==> src/rtl/sysid_probe_master.sv <==
// sysid_probe_master: Avalon-MM read master that fetches and checks the system ID and build timestamp
module sysid_probe_master #(
  parameter logic [31:0] EXPECTED_ID        = 32'hDEADBEEF,
  parameter logic [31:0] EXPECTED_TIMESTAMP = 32'h5B92B311,
  parameter int          READ_LATENCY       = 0,
  parameter int          TIMEOUT_CYCLES     = 255,
  parameter bit          AUTO_START         = 1'b1
) (
  input  logic        clock,
  input  logic        reset,
  input  logic        start,
  output logic        avm_address,
  output logic        avm_read,
  input  logic [31:0] avm_readdata,
  input  logic        avm_waitrequest,
  output logic        busy,
  output logic        done,
  output logic        id_ok,
  output logic        ts_ok,
  output logic        timeout_err,
  output logic [31:0] id_value,
  output logic [31:0] ts_value
);
  typedef enum logic [2:0] {IDLE, ID_CMD, ID_WAIT, TS_CMD, TS_WAIT, DONE} state_t;
  state_t state, state_nx;
  logic [15:0] tmo_cnt;
  logic [1:0] lat_cnt;
  logic auto_pend, is_cmd, is_wait, is_ts, accept, capture, expired, launch;
  always_comb begin
    is_cmd = state == ID_CMD || state == TS_CMD;
    is_wait = state == ID_WAIT || state == TS_WAIT;
    is_ts = state == TS_CMD || state == TS_WAIT;
    accept = is_cmd && !avm_waitrequest;
    capture = (accept && READ_LATENCY == 0) || (is_wait && lat_cnt == 2'(READ_LATENCY));
    expired = (is_cmd || is_wait) && tmo_cnt >= 16'(TIMEOUT_CYCLES - 1);
    launch = (state == IDLE && (start || auto_pend)) || (state == DONE && start);
    // acceptance and capture take priority over an expiring timeout
    state_nx = launch ? ID_CMD :
               capture ? (is_ts ? DONE : TS_CMD) :
               accept ? (is_ts ? TS_WAIT : ID_WAIT) :
               expired ? DONE : state;
    avm_read = is_cmd;
    avm_address = is_ts;
    busy = state != IDLE && state != DONE;
    done = state == DONE;
  end
  always_ff @(posedge clock or posedge reset) begin
    if (reset) begin
      state <= IDLE;
      auto_pend <= AUTO_START;
      tmo_cnt <= '0;
      lat_cnt <= '0;
      id_ok <= 1'b0;
      ts_ok <= 1'b0;
      timeout_err <= 1'b0;
      id_value <= '0;
      ts_value <= '0;
    end else begin
      state <= state_nx;
      auto_pend <= 1'b0;
      tmo_cnt <= (state_nx != state && (state_nx == ID_CMD || state_nx == TS_CMD)) ? '0 :
                 (is_cmd || is_wait) ? tmo_cnt + 16'd1 : tmo_cnt;
      lat_cnt <= accept ? 2'd1 : is_wait ? lat_cnt + 2'd1 : lat_cnt;
      if (launch) begin
        id_ok <= 1'b0;
        ts_ok <= 1'b0;
        timeout_err <= 1'b0;
        id_value <= '0;
        ts_value <= '0;
      end else if (capture && is_ts) begin
        ts_value <= avm_readdata;
        ts_ok <= avm_readdata == EXPECTED_TIMESTAMP;
      end else if (capture) begin
        id_value <= avm_readdata;
        id_ok <= avm_readdata == EXPECTED_ID;
      end else if (expired && !accept) begin
        timeout_err <= 1'b1;
      end
    end
  end
endmodule
==> config.mk <==
export PLATFORM = ihp-sg13g2
export DESIGN_NAME = sysid_probe_master
export DESIGN_NICKNAME = d
export VERILOG_FILES = /design/src/rtl/sysid_probe_master.sv
export SDC_FILE = /design/constraint.sdc
export NUM_CORES = 1
export LEC_CHECK = 0
export BUFFER_PORTS_ARGS = -buffer_cell sg13g2_buf_4
export CAP_MARGIN = 0
export CORE_ASPECT_RATIO = 1.5
export CORE_MARGIN = 24
export CORE_UTILIZATION = 54
export CTS_CLUSTER_SIZE = 5
export DETAILED_ROUTE_END_ITERATION = 8
export PLACE_DENSITY = 0.81
export SYNTH_ARGS = -nofsm -noshare
export SYNTH_HDL_FRONTEND = slang
export SYNTH_SLANG_ARGS = --single-unit
export TNS_END_PERCENT = 1
==> constraint.sdc <==
create_clock -name clock -period 2.53 [get_ports clock]
set_input_delay 0.506 -clock clock [delete_from_list [all_inputs] [get_ports clock]]
set_output_delay 0.506 -clock clock [all_outputs]
set_load 0.01 [all_outputs]
==> ihp-sg13g2_excerpts/config.mk <==
# From ihp-sg13g2/config.mk (excerpt)
# The design's config.mk overrides what is set with ?=.
export DONT_USE_CELLS += \
sg13g2_lgcp_1 \
sg13g2_sighold \
sg13g2_slgcp_1 \
sg13g2_dfrbp_2
export IO_PLACER_V ?= Metal2
export IO_PLACER_H ?= Metal3
export MIN_ROUTING_LAYER    ?= Metal2
export MAX_ROUTING_LAYER    ?= Metal5
==> ihp-sg13g2_excerpts/tech.lef <==
# From ihp-sg13g2/lef/sg13g2_tech.lef (excerpt)
LAYER Metal2
  TYPE ROUTING ;
  DIRECTION VERTICAL ;
  PITCH 0.48 ;
  WIDTH 0.20 ;
END Metal2
LAYER Metal3
  TYPE ROUTING ;
  DIRECTION HORIZONTAL ;
  PITCH 0.42 ;
  WIDTH 0.20 ;
END Metal3
LAYER Metal4
  TYPE ROUTING ;
  DIRECTION VERTICAL ;
  PITCH 0.48 ;
  WIDTH 0.20 ;
END Metal4
LAYER Metal5
  TYPE ROUTING ;
  DIRECTION HORIZONTAL ;
  PITCH 0.42 ;
  WIDTH 0.20 ;
END Metal5
# From ihp-sg13g2/lef/sg13g2_stdcell.lef (excerpt)
SITE CoreSite
  CLASS CORE ;
  SIZE 0.48 BY 3.78 ;
END CoreSite
==> ihp-sg13g2_excerpts/setRC.tcl <==
# From ihp-sg13g2/setRC.tcl (excerpt)
# kohm/um and pF/um, for estimates until the routed wires are extracted.
set_layer_rc -layer Metal2 -resistance 2.53519E-03 -capacitance 1.69121E-04
set_layer_rc -layer Metal3 -resistance 1.54329E-03 -capacitance 1.82832E-04
set_layer_rc -layer Metal4 -resistance 6.31424E-04 -capacitance 1.66454E-04
set_layer_rc -layer Metal5 -resistance 6.84051E-04 -capacitance 8.57431E-05
set_wire_rc -signal -resistance 2.07259E-03 -capacitance 1.73072E-04
set_wire_rc -clock -resistance 2.48603E-03 -capacitance 1.44812E-04
==> ihp-sg13g2_excerpts/cells.lib <==
/* Parts of the Liberty data used for synthesis and timing (excerpt, values as in the source). It
   holds, for a selection of cell families, the type with the most total area after synthesis of run
   1. It also covers part of the worst setup path after layout of run 1. Some of that path's arcs
   have their delay table, with only the index points near the path's slews and loads. Where several
   tables fit an arc's edges, the slowest sets its delay; tables that set no delay on this path are
   left out. Further tables are examples, with their first few index points only. Everything else is
   left out. */
/* ihp-sg13g2/lib/sg13g2_stdcell_typ_1p20V_25C.lib */
library (sg13g2_stdcell_typ_1p20V_25C) {
  delay_model : table_lookup;
  capacitive_load_unit (1,pf);
  leakage_power_unit : "1pW";
  time_unit : "1ns";
  voltage_unit : "1V";
  nom_temperature : 25;
  nom_voltage : 1.2;
  operating_conditions (sg13g2_stdcell_typ_1p20V_25C) {
    process : 1;
    temperature : 25;
    voltage : 1.2;
  }
  lu_table_template (TIMING_DELAY_7x7ds1) {
    variable_1 : input_net_transition;
    variable_2 : total_output_net_capacitance;
  }
  power_lut_template (passive_POWER_7x1ds1) {
    variable_1 : input_transition_time;
  }
  cell (sg13g2_a21oi_1) {
    area : 9.072;
    cell_leakage_power : 114.477;
    pin (Y) {
      direction : "output";
      function : "!((A1*A2)+B1)";
    }
    pin (A1) {
      direction : "input";
      capacitance : 0.00301392;
      rise_capacitance : 0.00298592;
      fall_capacitance : 0.00304192;
    }
    pin (A2) {
      direction : "input";
      capacitance : 0.00304949;
      rise_capacitance : 0.00309582;
      fall_capacitance : 0.00300316;
    }
    pin (B1) {
      direction : "input";
      capacitance : 0.00287829;
      rise_capacitance : 0.0029488;
      fall_capacitance : 0.00280779;
    }
  }
  cell (sg13g2_a221oi_1) {
    area : 14.5152;
    pin (Y) {
      direction : "output";
      function : "!((A1*A2)+(B1*B2)+C1)";
      timing () {
        related_pin : "A1";
        timing_sense : negative_unate;
        timing_type : combinational;
        when : "(A2 * B1 * !B2 * !C1)";
        cell_rise (TIMING_DELAY_7x7ds1) {
          index_1 ("0.0186, 0.0966");
          index_2 ("0.0234, 0.039, 0.0648");
          values ( \
            "0.30735, 0.444921, 0.671691", \
            "0.3378, 0.475713, 0.703604" \
          );
        }
      }
    }
    pin (A1) {
      direction : "input";
      capacitance : 0.00296655;
      rise_capacitance : 0.00294125;
      fall_capacitance : 0.00299185;
    }
    pin (A2) {
      direction : "input";
      capacitance : 0.00300247;
      rise_capacitance : 0.00305076;
      fall_capacitance : 0.00295419;
    }
    pin (B1) {
      direction : "input";
      capacitance : 0.00292453;
      rise_capacitance : 0.00291621;
      fall_capacitance : 0.00293285;
    }
    pin (B2) {
      direction : "input";
      capacitance : 0.00302059;
      rise_capacitance : 0.00308525;
      fall_capacitance : 0.00295594;
    }
    pin (C1) {
      direction : "input";
      capacitance : 0.0028559;
      rise_capacitance : 0.00293337;
      fall_capacitance : 0.00277843;
    }
  }
  cell (sg13g2_and2_2) {
    area : 10.8864;
    pin (X) {
      direction : "output";
      function : "(A*B)";
      timing () {
        related_pin : "A";
        timing_sense : positive_unate;
        timing_type : combinational;
        cell_rise (TIMING_DELAY_7x7ds1) {
          index_1 ("0.0186, 0.0966, 0.174");
          index_2 ("0.001, 0.0468, 0.078");
          values ( \
            "0.0820807, 0.159907, 0.203916", \
            "0.118442, 0.19711, 0.241118", \
            "0.144467, 0.225039, 0.269157" \
          );
        }
      }
    }
    pin (A) {
      direction : "input";
      capacitance : 0.00253864;
      rise_capacitance : 0.00254264;
      fall_capacitance : 0.00253463;
    }
    pin (B) {
      direction : "input";
      capacitance : 0.00255322;
      rise_capacitance : 0.00261141;
      fall_capacitance : 0.00249503;
    }
  }
  cell (sg13g2_buf_1) {
    area : 7.2576;
    pin (X) {
      direction : "output";
      function : "A";
      timing () {
        related_pin : "A";
        timing_sense : positive_unate;
        timing_type : combinational;
        cell_rise (TIMING_DELAY_7x7ds1) {
          index_1 ("0.3294, 0.6408");
          index_2 ("0.001, 0.0234, 0.039");
          values ( \
            "0.132908, 0.202704, 0.246186", \
            "0.172056, 0.249008, 0.292117" \
          );
        }
      }
    }
    pin (A) {
      direction : "input";
      capacitance : 0.00226339;
      rise_capacitance : 0.00229273;
      fall_capacitance : 0.00223405;
    }
  }
  cell (sg13g2_dfrbpq_1) {
    area : 48.9888;
    cell_leakage_power : 510.516;
    pin (Q) {
      direction : "output";
      function : "IQ";
    }
    pin (CLK) {
      direction : "input";
      capacitance : 0.00276968;
      rise_capacitance : 0.00296935;
      fall_capacitance : 0.00253673;
      internal_power () {
        rise_power (passive_POWER_7x1ds1) {
          index_1 ("0.0186, 0.0966, 0.174");
          values ( \
            "0.0110468, 0.0106605, 0.0106869" \
          );
        }
      }
    }
    pin (D) {
      direction : "input";
      capacitance : 0.00141962;
      rise_capacitance : 0.00140953;
      fall_capacitance : 0.00142972;
    }
    pin (RESET_B) {
      direction : "input";
      capacitance : 0.00508666;
      rise_capacitance : 0.00509659;
      fall_capacitance : 0.00507838;
    }
    ff (IQ,IQN) {
      clear : "RESET_B'";
      clocked_on : "CLK";
      next_state : "D";
    }
  }
  cell (sg13g2_mux2_1) {
    area : 18.144;
    cell_leakage_power : 246.339;
    pin (X) {
      direction : "output";
      function : "(!S*A0)+(S*A1)";
      timing () {
        related_pin : "S";
        timing_sense : negative_unate;
        timing_type : combinational;
        when : "(A0 * !A1)";
        cell_fall (TIMING_DELAY_7x7ds1) {
          index_1 ("0.0966, 0.174, 0.3294");
          index_2 ("0.001, 0.0234");
          values ( \
            "0.171992, 0.237997", \
            "0.193266, 0.259153", \
            "0.223782, 0.289763" \
          );
        }
      }
    }
    pin (A0) {
      direction : "input";
      capacitance : 0.00278055;
      rise_capacitance : 0.00282301;
      fall_capacitance : 0.00273808;
    }
    pin (A1) {
      direction : "input";
      capacitance : 0.00288461;
      rise_capacitance : 0.0029269;
      fall_capacitance : 0.00284232;
    }
    pin (S) {
      direction : "input";
      capacitance : 0.00505031;
      rise_capacitance : 0.00509659;
      fall_capacitance : 0.00500403;
    }
  }
  cell (sg13g2_nand2_1) {
    area : 7.2576;
    cell_leakage_power : 81.2456;
    pin (Y) {
      direction : "output";
      function : "!(A*B)";
    }
    pin (A) {
      direction : "input";
      capacitance : 0.00288593;
      rise_capacitance : 0.00292764;
      fall_capacitance : 0.00284422;
    }
    pin (B) {
      direction : "input";
      capacitance : 0.00297812;
      rise_capacitance : 0.00309603;
      fall_capacitance : 0.0028602;
    }
  }
  cell (sg13g2_nor2_1) {
    area : 7.2576;
    cell_leakage_power : 82.9235;
    pin (Y) {
      direction : "output";
      function : "!(A+B)";
    }
    pin (A) {
      direction : "input";
      capacitance : 0.00304068;
      rise_capacitance : 0.00301218;
      fall_capacitance : 0.00306918;
    }
    pin (B) {
      direction : "input";
      capacitance : 0.00291906;
      rise_capacitance : 0.00299277;
      fall_capacitance : 0.00284534;
    }
  }
  cell (sg13g2_o21ai_1) {
    area : 9.072;
    pin (Y) {
      direction : "output";
      function : "!((A1+A2)*B1)";
      timing () {
        related_pin : "A2";
        timing_sense : negative_unate;
        timing_type : combinational;
        cell_rise (TIMING_DELAY_7x7ds1) {
          index_1 ("0.0966, 0.174");
          index_2 ("0.001, 0.0234");
          values ( \
            "0.0878974, 0.251992", \
            "0.108542, 0.286795" \
          );
        }
      }
    }
    pin (A1) {
      direction : "input";
      capacitance : 0.00337155;
      rise_capacitance : 0.00346418;
      fall_capacitance : 0.00327892;
    }
    pin (A2) {
      direction : "input";
      capacitance : 0.0033406;
      rise_capacitance : 0.00352754;
      fall_capacitance : 0.00315366;
    }
    pin (B1) {
      direction : "input";
      capacitance : 0.00320963;
      rise_capacitance : 0.00329962;
      fall_capacitance : 0.00311964;
    }
  }
}
**After elaboration in Yosys (flattened, before gate mapping)**

Index checks and enable logic that the tools add are counted.

- Add/sub/neg operators: 2
- Reduce and logical (&&, ||, !) cells: 29
- Eq/ne operators: 13
- $lt $le $gt $ge: 1
- Muxes and demuxes: 24

Operators with widths:

| cell | number |
|---|---|
| 32-bit 2-to-1 mux | 5 |
| 32-bit by 31-bit equality test with 1-bit output (second input constant) | 1 |
| 32-bit equality test (second input constant) | 1 |
| 16-bit 2-to-1 mux | 2 |
| 3-bit 2-to-1 mux | 6 |
| 16-bit by 1-bit adder with 16-bit output (second input constant) | 1 |
| 16-bit by 8-bit greater-or-equal comparator with 1-bit output (second input constant) | 1 |
| 2-bit nonzero test | 5 |
| 3-bit by 2-bit equality test with 1-bit output (second input constant) | 3 |
| 1-bit logical AND | 9 |
| 1-bit 2-to-1 mux | 9 |
| 1-bit logical OR | 8 |
| 3-bit by 1-bit equality test with 1-bit output (second input constant) | 2 |
| 3-bit equality test (second input constant) | 2 |
| 2-bit 2-to-1 mux | 2 |
| 3-bit zero test | 1 |
| 3-bit inequality test | 1 |
| 3-bit inequality test (second input constant) | 1 |
| 3-bit AND reduction | 1 |
| 3-bit nonzero test | 1 |
| 2-bit by 1-bit adder with 2-bit output (second input constant) | 1 |
| 1-bit zero test | 2 |
| 2-bit zero test | 1 |
| 2-bit by 1-bit inequality test with 1-bit output (second input constant) | 1 |
| 2 further kinds | 2 |

- Bits of input ports: 36
- Bits in registers: 89
- Output and inout bits: 71
- Logic and storage cells: 78

**Logic depth before layout (Yosys ltp)**

Gate-level depths: netlist of run 1.

- Depth in word-level cells: 12
- Depth in mapped cells: 10
- Gate-level depth less buffers: 6

**Worst setup path before layout of run 1**

No wires, ideal clock.

- Path type: input -> register
- From: input port start
- To: register id_value[27]
- Data arrival time: 1.398 ns
- Data required time: 2.408 ns
- Slack: 1.010 ns
- Stages on the path: 8
- Buffers on the path: 2
- Setup time: 0.122 ns
- Cell sequence: nor2b_1 > or3_1 > a21oi_1 > nor2_1 > a221oi_1 > buf_4 > buf_8 > mux2_1

- Cells in the longest elaborated chain, start to end: 5
- Elaborated cells on any way between the ends: 8
- Those cells by class: eq/ne (1); mux (1); reduce/logical (6)

RTL lines:

| item | line | source |
|---|---|---|
| start: declaration | 11 | `input logic start,` |
| 1-bit logical OR | 36 | `launch = (state == IDLE && (start \|\| auto_pend)) \|\| (state == DONE && start);` |
| 1-bit logical AND | 36 |  |
| 1-bit logical OR (*) | 36 |  |
| 2-bit inequality test (no source line) or 2-bit nonzero test (tied branches) | - |  |
| 2-bit AND reduction (no source line) | - |  |
| end signal: assignment | 74 | `id_value <= avm_readdata;` |
| end: declaration | 21 | `output logic [31:0] id_value,` |

Every way passes the cells marked *; elsewhere a longest branch is shown, timed or not.
A chain may end at the register's enable or synchronous reset.

**Worst setup path after layout of run 1**

- From: register state[0]
- To: register id_value[23]

- Cells in the longest elaborated chain, start to end: 7
- Elaborated cells on any way between the ends: 20
- Those cells by class: eq/ne (6); mux (1); reduce/logical (13)

RTL lines:

| item | line | source |
|---|---|---|
| start: declaration | 25 | `state_t state, state_nx;` |
| start signal: assignment | 59 | `state <= state_nx;` |
| 3-bit by 1-bit equality test with 1-bit output, or another cell as far along | 30 | `is_cmd = state == ID_CMD \|\| state == TS_CMD;` |
| 1-bit logical OR, on equally long branches | 30, 31 |  |
| 1-bit logical AND, on equally long branches | 33, 34 |  |
| 1-bit logical OR | 34 | `capture = (accept && READ_LATENCY == 0) \|\| (is_wait && lat_cnt == 2'(READ_LATENCY));` |
| 1-bit logical AND | 70 | `end else if (capture && is_ts) begin` |
| 2-bit inequality test (no source line) | - |  |
| 2-bit AND reduction (no source line) | - |  |

Parallel ways exist; a longest one is shown, timed or not.

**Cells and area after synthesis of run 1, for the excerpt's cell types**

Cells by type:

| cell | number | area of all instances (µm²) |
|---|---|---|
| dfrbpq_1 | 89 | 4360.0 |
| mux2_1 | 35 | 635.0 |
| nand2_1 | 79 | 573.4 |
| a21oi_1 | 38 | 344.7 |
| nor2_1 | 37 | 268.5 |
| buf_1 | 15 | 108.9 |
| o21ai_1 | 11 | 99.8 |
| a221oi_1 | 1 | 14.5 |
| and2_2 | 1 | 10.9 |
| other types (21) | 120 | 1306.3 |
| all cells | 426 | 7722.0 |

**Worst setup path after layout of run 1, arc by arc**

With extracted wires. A load is pins plus wire; the timer also models wire resistance, so a delay can differ from the table's value at that load.

- Path type: register -> register
- Launch clock arrival: 0.2930 ns

Arcs:

| cell | timing arc | edge in and out | input wire delay (ns) | slew at the input (ns) | fanout | output load (pF) | arc delay (ns) |
|---|---|---|---|---|---|---|---|
| dfrbpq_1 | CLK -> Q | rise -> fall | 0.0000 | 0.0278 | 8 | 0.0379 | 0.2451 |
| o21ai_1 | A2 -> Y | fall -> rise | 0.0011 | 0.1214 | 3 | 0.0129 | 0.1840 |
| and2_2 | A -> X | rise -> rise | 0.0002 | 0.1652 | 3 | 0.0152 | 0.1664 |
| o21ai_1 | B1 -> Y | rise -> fall | 0.0001 | 0.0519 | 4 | 0.0239 | 0.1441 |
| and2_1 | A -> X | fall -> fall | 0.0004 | 0.1525 | 2 | 0.0103 | 0.1294 |
| a221oi_1 | A1 -> Y | fall -> rise | 0.0000 | 0.0443 | 6 | 0.0358 | 0.4265 |
| buf_1 | A -> X | rise -> rise | 0.0008 | 0.4952 | 6 | 0.0384 | 0.2686 |
| mux2_1 | S -> X | rise -> fall | 0.0003 | 0.1635 | 1 | 0.0068 | 0.2075 |

- Data arrival time: 2.0677 ns
- Data required time: 2.7022 ns
- Slack: 0.6346 ns

==> results.py, run 1 <==
metrics = {
    "timing": {
        "slew-limit-headroom_pct": 80.3,
        "fin_skew_ps": 6.70,
        "fmax_mhz": 528,
        "timing.hold.ws_ps": 300,
        "final_max_slew_viol_count": 0,
        "rsz0062_at_grt": "false",
        "hold_viol": 0,
        "worst_slack_ps": 635,
        "drv_fanout": 1,
        "finalCritPeriodShare_pct": 74.9,
        "setup_tns_ps": 0,
        "tightest_slew_ps": 495,
        "setup_viol": 0,
        "period_minus_slack_ps": 1900,
    },
    "detailed_routing": {
        "antenna_left": 0,
        "wl_um": 17500,
        "vias": 3574,
        "wl_per_cell_um": 30.3,
        "avgViaCountPerCell": 6.19,
        "drc": 0,
        "drtIter0Drc": 208,
        "first_pass_iters": 5,
    },
    "power": {
        "power_density_mw_per_mm2": 593,
        "ir_drop_uv": 8480,
        "power.total_w": 0.00599,
        "leakagePower_nw": 329,
    },
    "place": {
        "globalplace.congestion": 0.539,
        "hpwl_um": 14100,
        "pre_cts_ws_ps": 553,
        "place_area_mm2": 0.00931,
        "portBuffers": 106,
    },
    "layout": {
        "stdcell_area_mm2": 0.0101,
        "antenna_cells": 0,
        "drive_gt1_share_pct": 22.5,
        "area_growth_pct": 30.8,
        "layout.nets": 608,
        "n_fill_cell": 611,
    },
    "yosys": {
        "netlist.area_leader.share_pct": 56.5,
        "post-synth-top-count-cell": "dfrbpq_1",
        "netlist_top_cells_area": "dfrbpq_1 56%, mux2_1 8.2%, nand2_1 7.4%",
        "synth_top_cells_by_count": "89 x dfrbpq_1, 79 x nand2_1, 38 x a21oi_1",
        "syn_area_per_cell_um2": 18.1,
        "synth_ff_type": "dfrbpq_1",
        "syn-num-nets": 462,
        "ys_seq_area_share_pct": 56.5,
        "synth_cell_type_count": 30,
        "ys_warn_count": 1,
        "ys_ff_latch": 89,
        "synth_area_mm2": 0.00772,
        "netlist_instances": 426,
        "yosysTopAreaCell": "dfrbpq_1",
    },
    "setup_path": {
        "rrSetupSlack_ps": 630,
        "r2r_cells": 7,
        "worstSetupPathType": "register to register",
        "cp-start-kind": "register",
        "crit_path_max_fanout": 8,
        "r2r-start": "state[0]",
        "critPathLaunch": "state[0]",
        "endpoint": "id_value[23]",
        "cp.arrival_ps": 2070,
        "critPathCaptureType": "register",
        "crit_required_ps": 2700,
        "rr_endpoint": "id_value[23]",
    },
    "clocking": {
        "cts_resized": 0,
        "postCtsHoldBufs": 0,
        "numCtsBuffers": 17,
        "clock_latency_ps": 300,
        "h-tree-depth": 4,
        "clk_pin_slew_worst_paths_ps": 30,
        "cts_buffer_depth": 2,
        "cts_tree": "done",
        "cts.sinks": 89,
        "cts_setup_buffers": 0,
        "clockRootBuffer": "buf_8",
    },
    "die": {
        "dieWidth_um": 146,
        "start_util_pct": 55.2,
        "ios": 107,
        "core_area_mm2": 0.0140,
        "die-area_mm2": 0.0283,
        "tap_cells": 0,
        "die_h_um": 194,
        "rows": 38,
    },
    "global_routing": {
        "grt_pass1_vias": 3605,
        "grt_usage_pct": 8.57,
        "grt_pass1_wl_um": 26700,
        "grt-ovfl-total": 0,
        "antenna_found_initial": 0,
        "grt_max_degree": 17,
    },
    "min_path": {
        "hold_class": "register to register",
    },
    "job": {
        "cap_violations": 0,
    },
    "outcome": {
        "violations": "max-fanout violations",
        "status": "finished with violations",
    },
}
logic make-up (layout without fill, tap and decap cells):
family,count (synthesis),after routing,synth area share (%)
AO/OA/AOI/OAI,51,51,6.09
other,1,1,0.0940
XOR/XNOR,17,17,3.20
buffers and inverters,37,188,4.58
flip-flops,89,89,56.5
multiplexers,35,35,8.22
AND/OR/NAND/NOR,196,196,21.4
layer usage:
metal / vias to the layer above / track usage, % / routed length (um)
Metal1: 1795 / - / -
Metal2: 1654 / 24.6 / 10300
Metal3: 122 / 11.1 / 6360
Metal4: 3 / 0.143 / 802
Metal5: - / 0 / 12
area by class of cell:
| type | count | area (um2) | share of cell area, % |
|---|---|---|---|
| clock buffers | 17 | 749 | 7.42 |
| clock inverters | 7 | 38.1 | 0.377 |
| inverters | 13 | 70.8 | 0.701 |
| multi-input cells | 299 | 3000 | 29.7 |
| flip-flops and latches | 89 | 4360 | 43.2 |
| tie cells | 1 | 7.26 | 0.0719 |
| repair buffers | 151 | 1870 | 18.5 |
power breakdown:
group	switching [W]	internal, W	total [W]
registers	0.000211	0.00262	0.00283
logic	0.000785	0.000990	0.00177
clock network	0.000435	0.000954	0.00139
worst min path at each step:
stage / startpoint / to / slack (ps) / cells past startpoint
after global placement: ts_value[3] / ts_value[3] / 280 / 2
final: ts_value[5] / ts_value[5] / 300 / 2
after global routing: ts_value[10] / ts_value[10] / 310 / 2
after detailed placement: ts_value[10] / ts_value[10] / 290 / 2
after floorplan: ts_value[0] / ts_value[0] / 300 / 2
after CTS: ts_value[10] / ts_value[10] / 300 / 2
critical path: stages, from the launching register on:
cell      delay [ps]
dfrbpq_1         250
o21ai_1          180
and2_2           170
o21ai_1          140
and2_1           130
a221oi_1         430
buf_1            270
mux2_1           210
sequential cells by signal, summed over array words and instances (netlist names):
name,cells
ts_value,32
id_value,32
timeout_err,1
state,3
id_ok,1
lat_cnt,2
ts_ok,1
tmo_cnt,16
auto_pend,1
metrics by stage:
step,std cells,util [%]
2_1_floorplan,426,-
5_1_grt,577,72.2
6_report,577,72.2
3_5_place_dp,553,66.5
3_3_place_gp,553,66.5
4_1_cts,577,72.2
layout by cell type (no fill, tap or decap), drive strengths merged:
master and n:
o21ai 11, nor4 9, mux2 35, nand2b 6, nor3 4, xor2 10
and3 1, nand2 79, buf 168, a22oi 1, or4 1, tiehi 1
and4 2, a21oi 38, inv 20, nor2b 27, nor2 37, xnor2 7
nand3 9, and2 7, nand4 11, dfrbpq 89, or3 3, a221oi 1
No activity file was read; power rests on OpenSTA's default activity.
==> run 2, diff against run 1 <==
==> constraint.sdc (replaced) <==
create_clock -name clock -period 1.9 [get_ports clock]
set_input_delay 0.38 -clock clock [delete_from_list [all_inputs] [get_ports clock]]
set_output_delay 0.38 -clock clock [all_outputs]
set_load 0.01 [all_outputs]
==> results.py, run 2 (synthesized netlist as in run 1, its figures left out) <==
metrics = {
    "timing": {
        "fmax_mhz": 575,
        "setup_viol": 0,
        "period_minus_slack_ps": 1740,
        "timing.hold.ws_ps": 268,
        "tightest_slew_ps": 325,
        "final_max_slew_viol_count": 0,
        "hold_viol": 0,
        "slew-limit-headroom_pct": 87.0,
        "rsz0062_at_grt": "false",
        "fin_skew_ps": 4.91,
        "drv_fanout": 1,
        "setup_tns_ps": 0,
        "finalCritPeriodShare_pct": 91.6,
    },
    "layout": {
        "n_fill_cell": 606,
        "fin_cells": 584,
        "reg_top3": "id_value: 32 flops, ts_value: 32 flops, tmo_cnt: 16 flops",
        "area_growth_pct": 32.3,
        "stdcell_area_mm2": 0.0102,
        "final_cell_mix": "107 x buf_4, 89 x dfrbpq_1, 79 x nand2_1",
        "drive_gt1_share_pct": 23.6,
        "final_common_cell": "buf_4",
        "antenna_cells": 0,
        "layout.nets": 615,
    },
    "die": {
        "ios": 107,
        "die-area_mm2": 0.0283,
        "start_util_pct": 55.2,
        "core_area_mm2": 0.0140,
        "tap_cells": 0,
        "rows": 38,
        "die_h_um": 194,
        "dieWidth_um": 146,
    },
    "detailed_routing": {
        "dr.max_layer_used": "Metal5",
        "dr_wl_metal3_um": 6420,
        "drc": 0,
        "vias": 3535,
        "avgViaCountPerCell": 6.05,
        "drtIter0Drc": 274,
        "wl_per_cell_um": 29.6,
        "dr_wl_metal4_um": 718,
        "antenna_left": 0,
        "wl_um": 17300,
        "first_pass_iters": 4,
        "wl_metal2_um": 10200,
    },
    "min_path": {
        "hold_depth": 3,
        "hold_class": "input pin to register",
        "whs_endpoint": "ts_value[29]",
        "holdCritStartpoint": "avm_readdata[29]",
    },
    "setup_path": {
        "r2r_cells": 8,
        "r2r-start": "tmo_cnt[10]",
        "critPathBufInv": 2,
        "crit_path_max_fanout": 8,
        "worstSetupPathType": "register to register",
        "rrSetupSlack_ps": 160,
        "cp_slowest_cell": "o21ai_1",
        "cp.arrival_ps": 1910,
        "max_stage_delay_ps": 240,
        "critPathCaptureType": "register",
        "crit_family": "compound AO/OA/AOI/OAI gates",
        "cp_cell_sequence": "nor4_1 > nand2_1 > o21ai_1 > nand2b_2 > a221oi_1 > buf_8 > buf_1 > mux2_1",
        "cp-start-kind": "register",
        "rr_endpoint": "id_value[15]",
        "crit_required_ps": 2070,
    },
    "power": {
        "power_density_mw_per_mm2": 790,
        "ir_drop_uv": 8950,
        "power.total_w": 0.00807,
        "leakagePower_nw": 324,
    },
    "place": {
        "globalplace.congestion": 0.529,
        "portBuffers": 106,
        "hpwl_um": 14100,
        "place_area_mm2": 0.00942,
        "dp_cells": 560,
    },
    "clocking": {
        "cts_resized": 0,
        "cts.sinks": 89,
        "clockRootBuffer": "buf_8",
        "clock_latency_ps": 290,
        "cts_setup_buffers": 0,
        "h-tree-depth": 4,
        "cts_tree": "done",
        "clk_pin_slew_worst_paths_ps": 30,
        "postCtsHoldBufs": 0,
        "numCtsBuffers": 17,
        "cts_buffer_depth": 2,
    },
    "outcome": {
        "violations": "max-fanout violations",
        "status": "finished with violations",
    },
    "job": {
        "cap_violations": 0,
    },
    "global_routing": {
        "grt-ovfl-total": 0,
        "grt_max_degree": 17,
        "grt_pass1_wl_um": 26600,
        "grt_pass1_vias": 3578,
        "antenna_found_initial": 0,
        "grt_usage_pct": 8.57,
    },
}
[run 2: cell types whose count changed in the layout (fill, tap and decap cells not counted), sizes merged]
| cell | before | now |
|---|---|---|
| buf | 168 | 175 |
[run 2: worst reg2reg max path: stages (launching register included)]
cell and delay, ps:
dfrbpq_1 200, nor4_1 200, nand2_1 110, o21ai_1 240, nand2b_2 90, a221oi_1 210, buf_8 140, buf_1 200
mux2_1 220
[run 2: worst max path at each step]
stage	from	end	slack, ps	depth (start not counted)
3_5_place_dp	avm_waitrequest	id_value[15]	190	9
5_1_grt	state[2]	id_value[14]	9	9
6_report	tmo_cnt[10]	id_value[15]	160	8
4_1_cts	tmo_cnt[10]	id_value[15]	170	8
2_1_floorplan	start	id_value[27]	510	8
3_3_place_gp	avm_waitrequest	id_value[21]	250	9
[run 2: metal layers]
| layer | GRT usage [%] | vias up |
|---|---|---|
| Metal5 | 0 | - |
| Metal4 | 0.111 | 2 |
| Metal3 | 11.2 | 82 |
| Metal2 | 24.4 | 1643 |
| Metal1 | - | 1808 |
[run 2: power breakdown]
part | internal (W) | total, W | switching, W
clock | 0.00127 | 0.00184 | 0.000570
combinational | 0.00141 | 0.00246 | 0.00105
sequential | 0.00349 | 0.00377 | 0.000286
[run 2: area by class of cell]
class / count / area [um2] / area share [%]
Multi-Input combinational cell: 299 / 3000 / 29.4
Timing Repair Buffer: 158 / 1980 / 19.4
Sequential cell: 89 / 4360 / 42.7
Inverter: 13 / 72.6 / 0.711
Clock buffer: 17 / 749 / 7.34
Clock inverter: 7 / 38.1 / 0.373
Tie cell: 1 / 7.26 / 0.0711
[run 2: through the flow]
stage | util, % | setup slack [ps]
2_1_floorplan | - | 506
3_3_place_gp | 67.3 | 249
3_5_place_dp | 67.3 | 190
4_1_cts | 73.0 | 172
5_1_grt | 73.0 | 9.45
6_report | 73.0 | 159
==> run 3, diff against run 2 <==
--- a/config.mk
+++ b/config.mk
@@ -5,6 +5,7 @@
 export SDC_FILE = /design/constraint.sdc
 export NUM_CORES = 1
 export LEC_CHECK = 0
+export ABC_AREA = 1
 export BUFFER_PORTS_ARGS = -buffer_cell sg13g2_buf_4
 export CAP_MARGIN = 0
 export CORE_ASPECT_RATIO = 1.5
==> results.py, run 3 <==
metrics = {
    "setup_path": {
        "crit_required_ps": 2070,
        "crit_path_max_fanout": 8,
        "cp-start-kind": "register",
        "critPathCaptureType": "register",
        "cp_slowest_cell": "nand3_1",
        "max_stage_delay_ps": 260,
        "crit_family": "simple AND/OR/NAND/NOR gates",
        "worstSetupPathType": "register to register",
        "cp_common_cell": "nand2_1",
        "critPathBufInv": 3,
        "cp_cell_sequence": "inv_1 > nand3_1 > nand3_1 > nand2_2 > nand2_1 > nand2_1 > nand2_1 > a21oi_2 > buf_1 > buf_1 > nand3_1 > nand2_1",
        "cp.arrival_ps": 1890,
    },
    "timing": {
        "setup_tns_ps": 0,
        "final_max_slew_viol_count": 0,
        "drv_fanout": 1,
        "setup_viol": 0,
        "fmax_mhz": 580,
        "rsz0062_at_grt": "false",
        "period_minus_slack_ps": 1720,
        "finalCritPeriodShare_pct": 90.7,
        "tightest_slew_ps": 295,
        "slew-limit-headroom_pct": 88.2,
        "timing.hold.ws_ps": 286,
        "fin_skew_ps": 5.71,
        "hold_viol": 0,
    },
    "global_routing": {
        "grt-ovfl-total": 0,
        "antenna_found_initial": 0,
        "grt_max_degree": 17,
        "grt_pass1_wl_um": 25600,
        "grt_pass1_vias": 3604,
        "grt_usage_pct": 8.36,
    },
    "clocking": {
        "numCtsBuffers": 17,
        "cts_resized": 0,
        "cts_tree": "done",
        "clockRootBuffer": "buf_8",
        "clock_latency_ps": 300,
        "postCtsHoldBufs": 0,
        "h-tree-depth": 4,
        "cts_buffer_depth": 2,
        "clk_pin_slew_worst_paths_ps": 30,
        "cts_setup_buffers": 0,
        "cts.sinks": 89,
    },
    "place": {
        "globalplace.congestion": 0.553,
        "place_area_mm2": 0.00943,
        "hpwl_um": 13600,
        "portBuffers": 106,
    },
    "outcome": {
        "violations": "max-fanout violations",
        "status": "finished with violations",
    },
    "detailed_routing": {
        "avgViaCountPerCell": 5.90,
        "drc": 0,
        "wl_um": 16600,
        "drtIter0Drc": 210,
        "wl_per_cell_um": 27.5,
        "antenna_left": 0,
        "vias": 3571,
        "first_pass_iters": 4,
    },
    "yosys": {
        "synth_comb_area_leader": "simple AND/OR/NAND/NOR gates",
        "syn_area_per_cell_um2": 17.4,
        "muxShareOfSynthArea_pct": 7.77,
        "synth_top_cells_by_count": "89 x dfrbpq_1, 75 x nand2_1, 50 x nor2_1",
        "ys_ff_latch": 89,
        "netlist.area_leader.share_pct": 56.6,
        "synth_area_mm2": 0.00770,
        "yosysTopAreaCell": "dfrbpq_1",
        "synth_ff_type": "dfrbpq_1",
        "synth_cell_type_count": 27,
        "ys_seq_area_share_pct": 56.6,
        "netlist_top_cells_area": "dfrbpq_1 57%, mux2_1 7.8%, nand2_1 7.1%",
        "synth_xor_area_share_pct": 2.26,
        "synth_compound_area_share_pct": 1.79,
        "yosys.area_share.simple_pct": 25.8,
        "post-synth-top-count-cell": "dfrbpq_1",
        "syn-num-nets": 480,
        "ys_warn_count": 1,
        "netlist_instances": 444,
    },
    "power": {
        "leakagePower_nw": 325,
        "ir_drop_uv": 9130,
        "power_density_mw_per_mm2": 838,
    },
    "layout": {
        "antenna_cells": 0,
        "area_growth_pct": 32.6,
        "drive_gt1_share_pct": 26.0,
        "final_common_cell": "buf_4",
        "layout.nets": 636,
        "reg_top3": "id_value: 32 flops, ts_value: 32 flops, tmo_cnt: 16 flops",
        "stdcell_area_mm2": 0.0102,
        "final_cell_mix": "107 x buf_4, 89 x dfrbpq_1, 75 x nand2_1",
        "n_fill_cell": 608,
    },
    "die": {
        "dieWidth_um": 146,
        "tap_cells": 0,
        "die_h_um": 194,
        "start_util_pct": 55.0,
        "core_area_mm2": 0.0140,
        "ios": 107,
        "die-area_mm2": 0.0283,
        "rows": 38,
    },
    "min_path": {
        "hold_class": "register to register",
    },
    "job": {
        "cap_violations": 0,
    },
}
run 3: kinds of logic (layout without fill, tap and decap cells):
group,after synthesis,after routing
buffers and inverters,60,221
muxes,33,33
other,1,1
xor gates and xnor gates,12,12
AOI/OAI and AO/OA,14,14
and+or+nand+nor,235,235
DFF,89,89
run 3: worst min-delay path, cell delays in order, from the launching register on:
cell	delay [ps]
dfrbpq_1	180
nand2_1	40
nand2_1	40
run 3: worst paths after layout:
path,startpoint,to,slack [ps],depth (start not counted)
max,state[0],id_value[15],180,12
min,id_value[29],id_value[29],290,2
max reg2reg,state[0],id_value[15],180,12
min reg2reg,id_value[29],id_value[29],290,2
max in group asynchronous,reset,id_ok,1030,4
min in group asynchronous,reset,tmo_cnt[4],330,2
run 3: through the flow:
step	std cells	total power (W)	utilization (%)	setup slack, ps
after floorplan	444	0.00542	-	398
after global placement	581	0.00667	67.4	166
after detailed placement	581	0.00677	67.4	81.3
after CTS	605	0.00865	73.0	206
after global routing	605	0.00899	73.0	17.5
final	605	0.00857	73.0	177
run 3: report_power, final:
group,total (W),internal [W],switching [W]
combinational,0.00279,0.00143,0.00136
clock,0.00184,0.00127,0.000565
sequential,0.00394,0.00362,0.000323
total,0.00857,0.00631,0.00225
run 3: routing by layer:
metal | global-route usage (%) | routed length [um] | vias up | part of all wire (%)
Metal3 | 11.2 | 6610 | 101 | 40
Metal2 | 23.9 | 9420 | 1641 | 57
Metal4 | 0.100 | 605 | 0 | 3.6
Metal1 | - | - | 1829 | -
Metal5 | 0 | 0 | - | 0
run 3: final cells by class:
cell class / instances / area [um2] / area share [%]
tie cells: 1 / 7.26 / 0.0710
multi-input cells: 294 / 2900 / 28.4
inverters: 44 / 252 / 2.47
flip-flops and latches: 89 / 4360 / 42.7
clock inverters: 7 / 38.1 / 0.373
clock buffers: 17 / 749 / 7.33
repair buffers: 153 / 1910 / 18.7
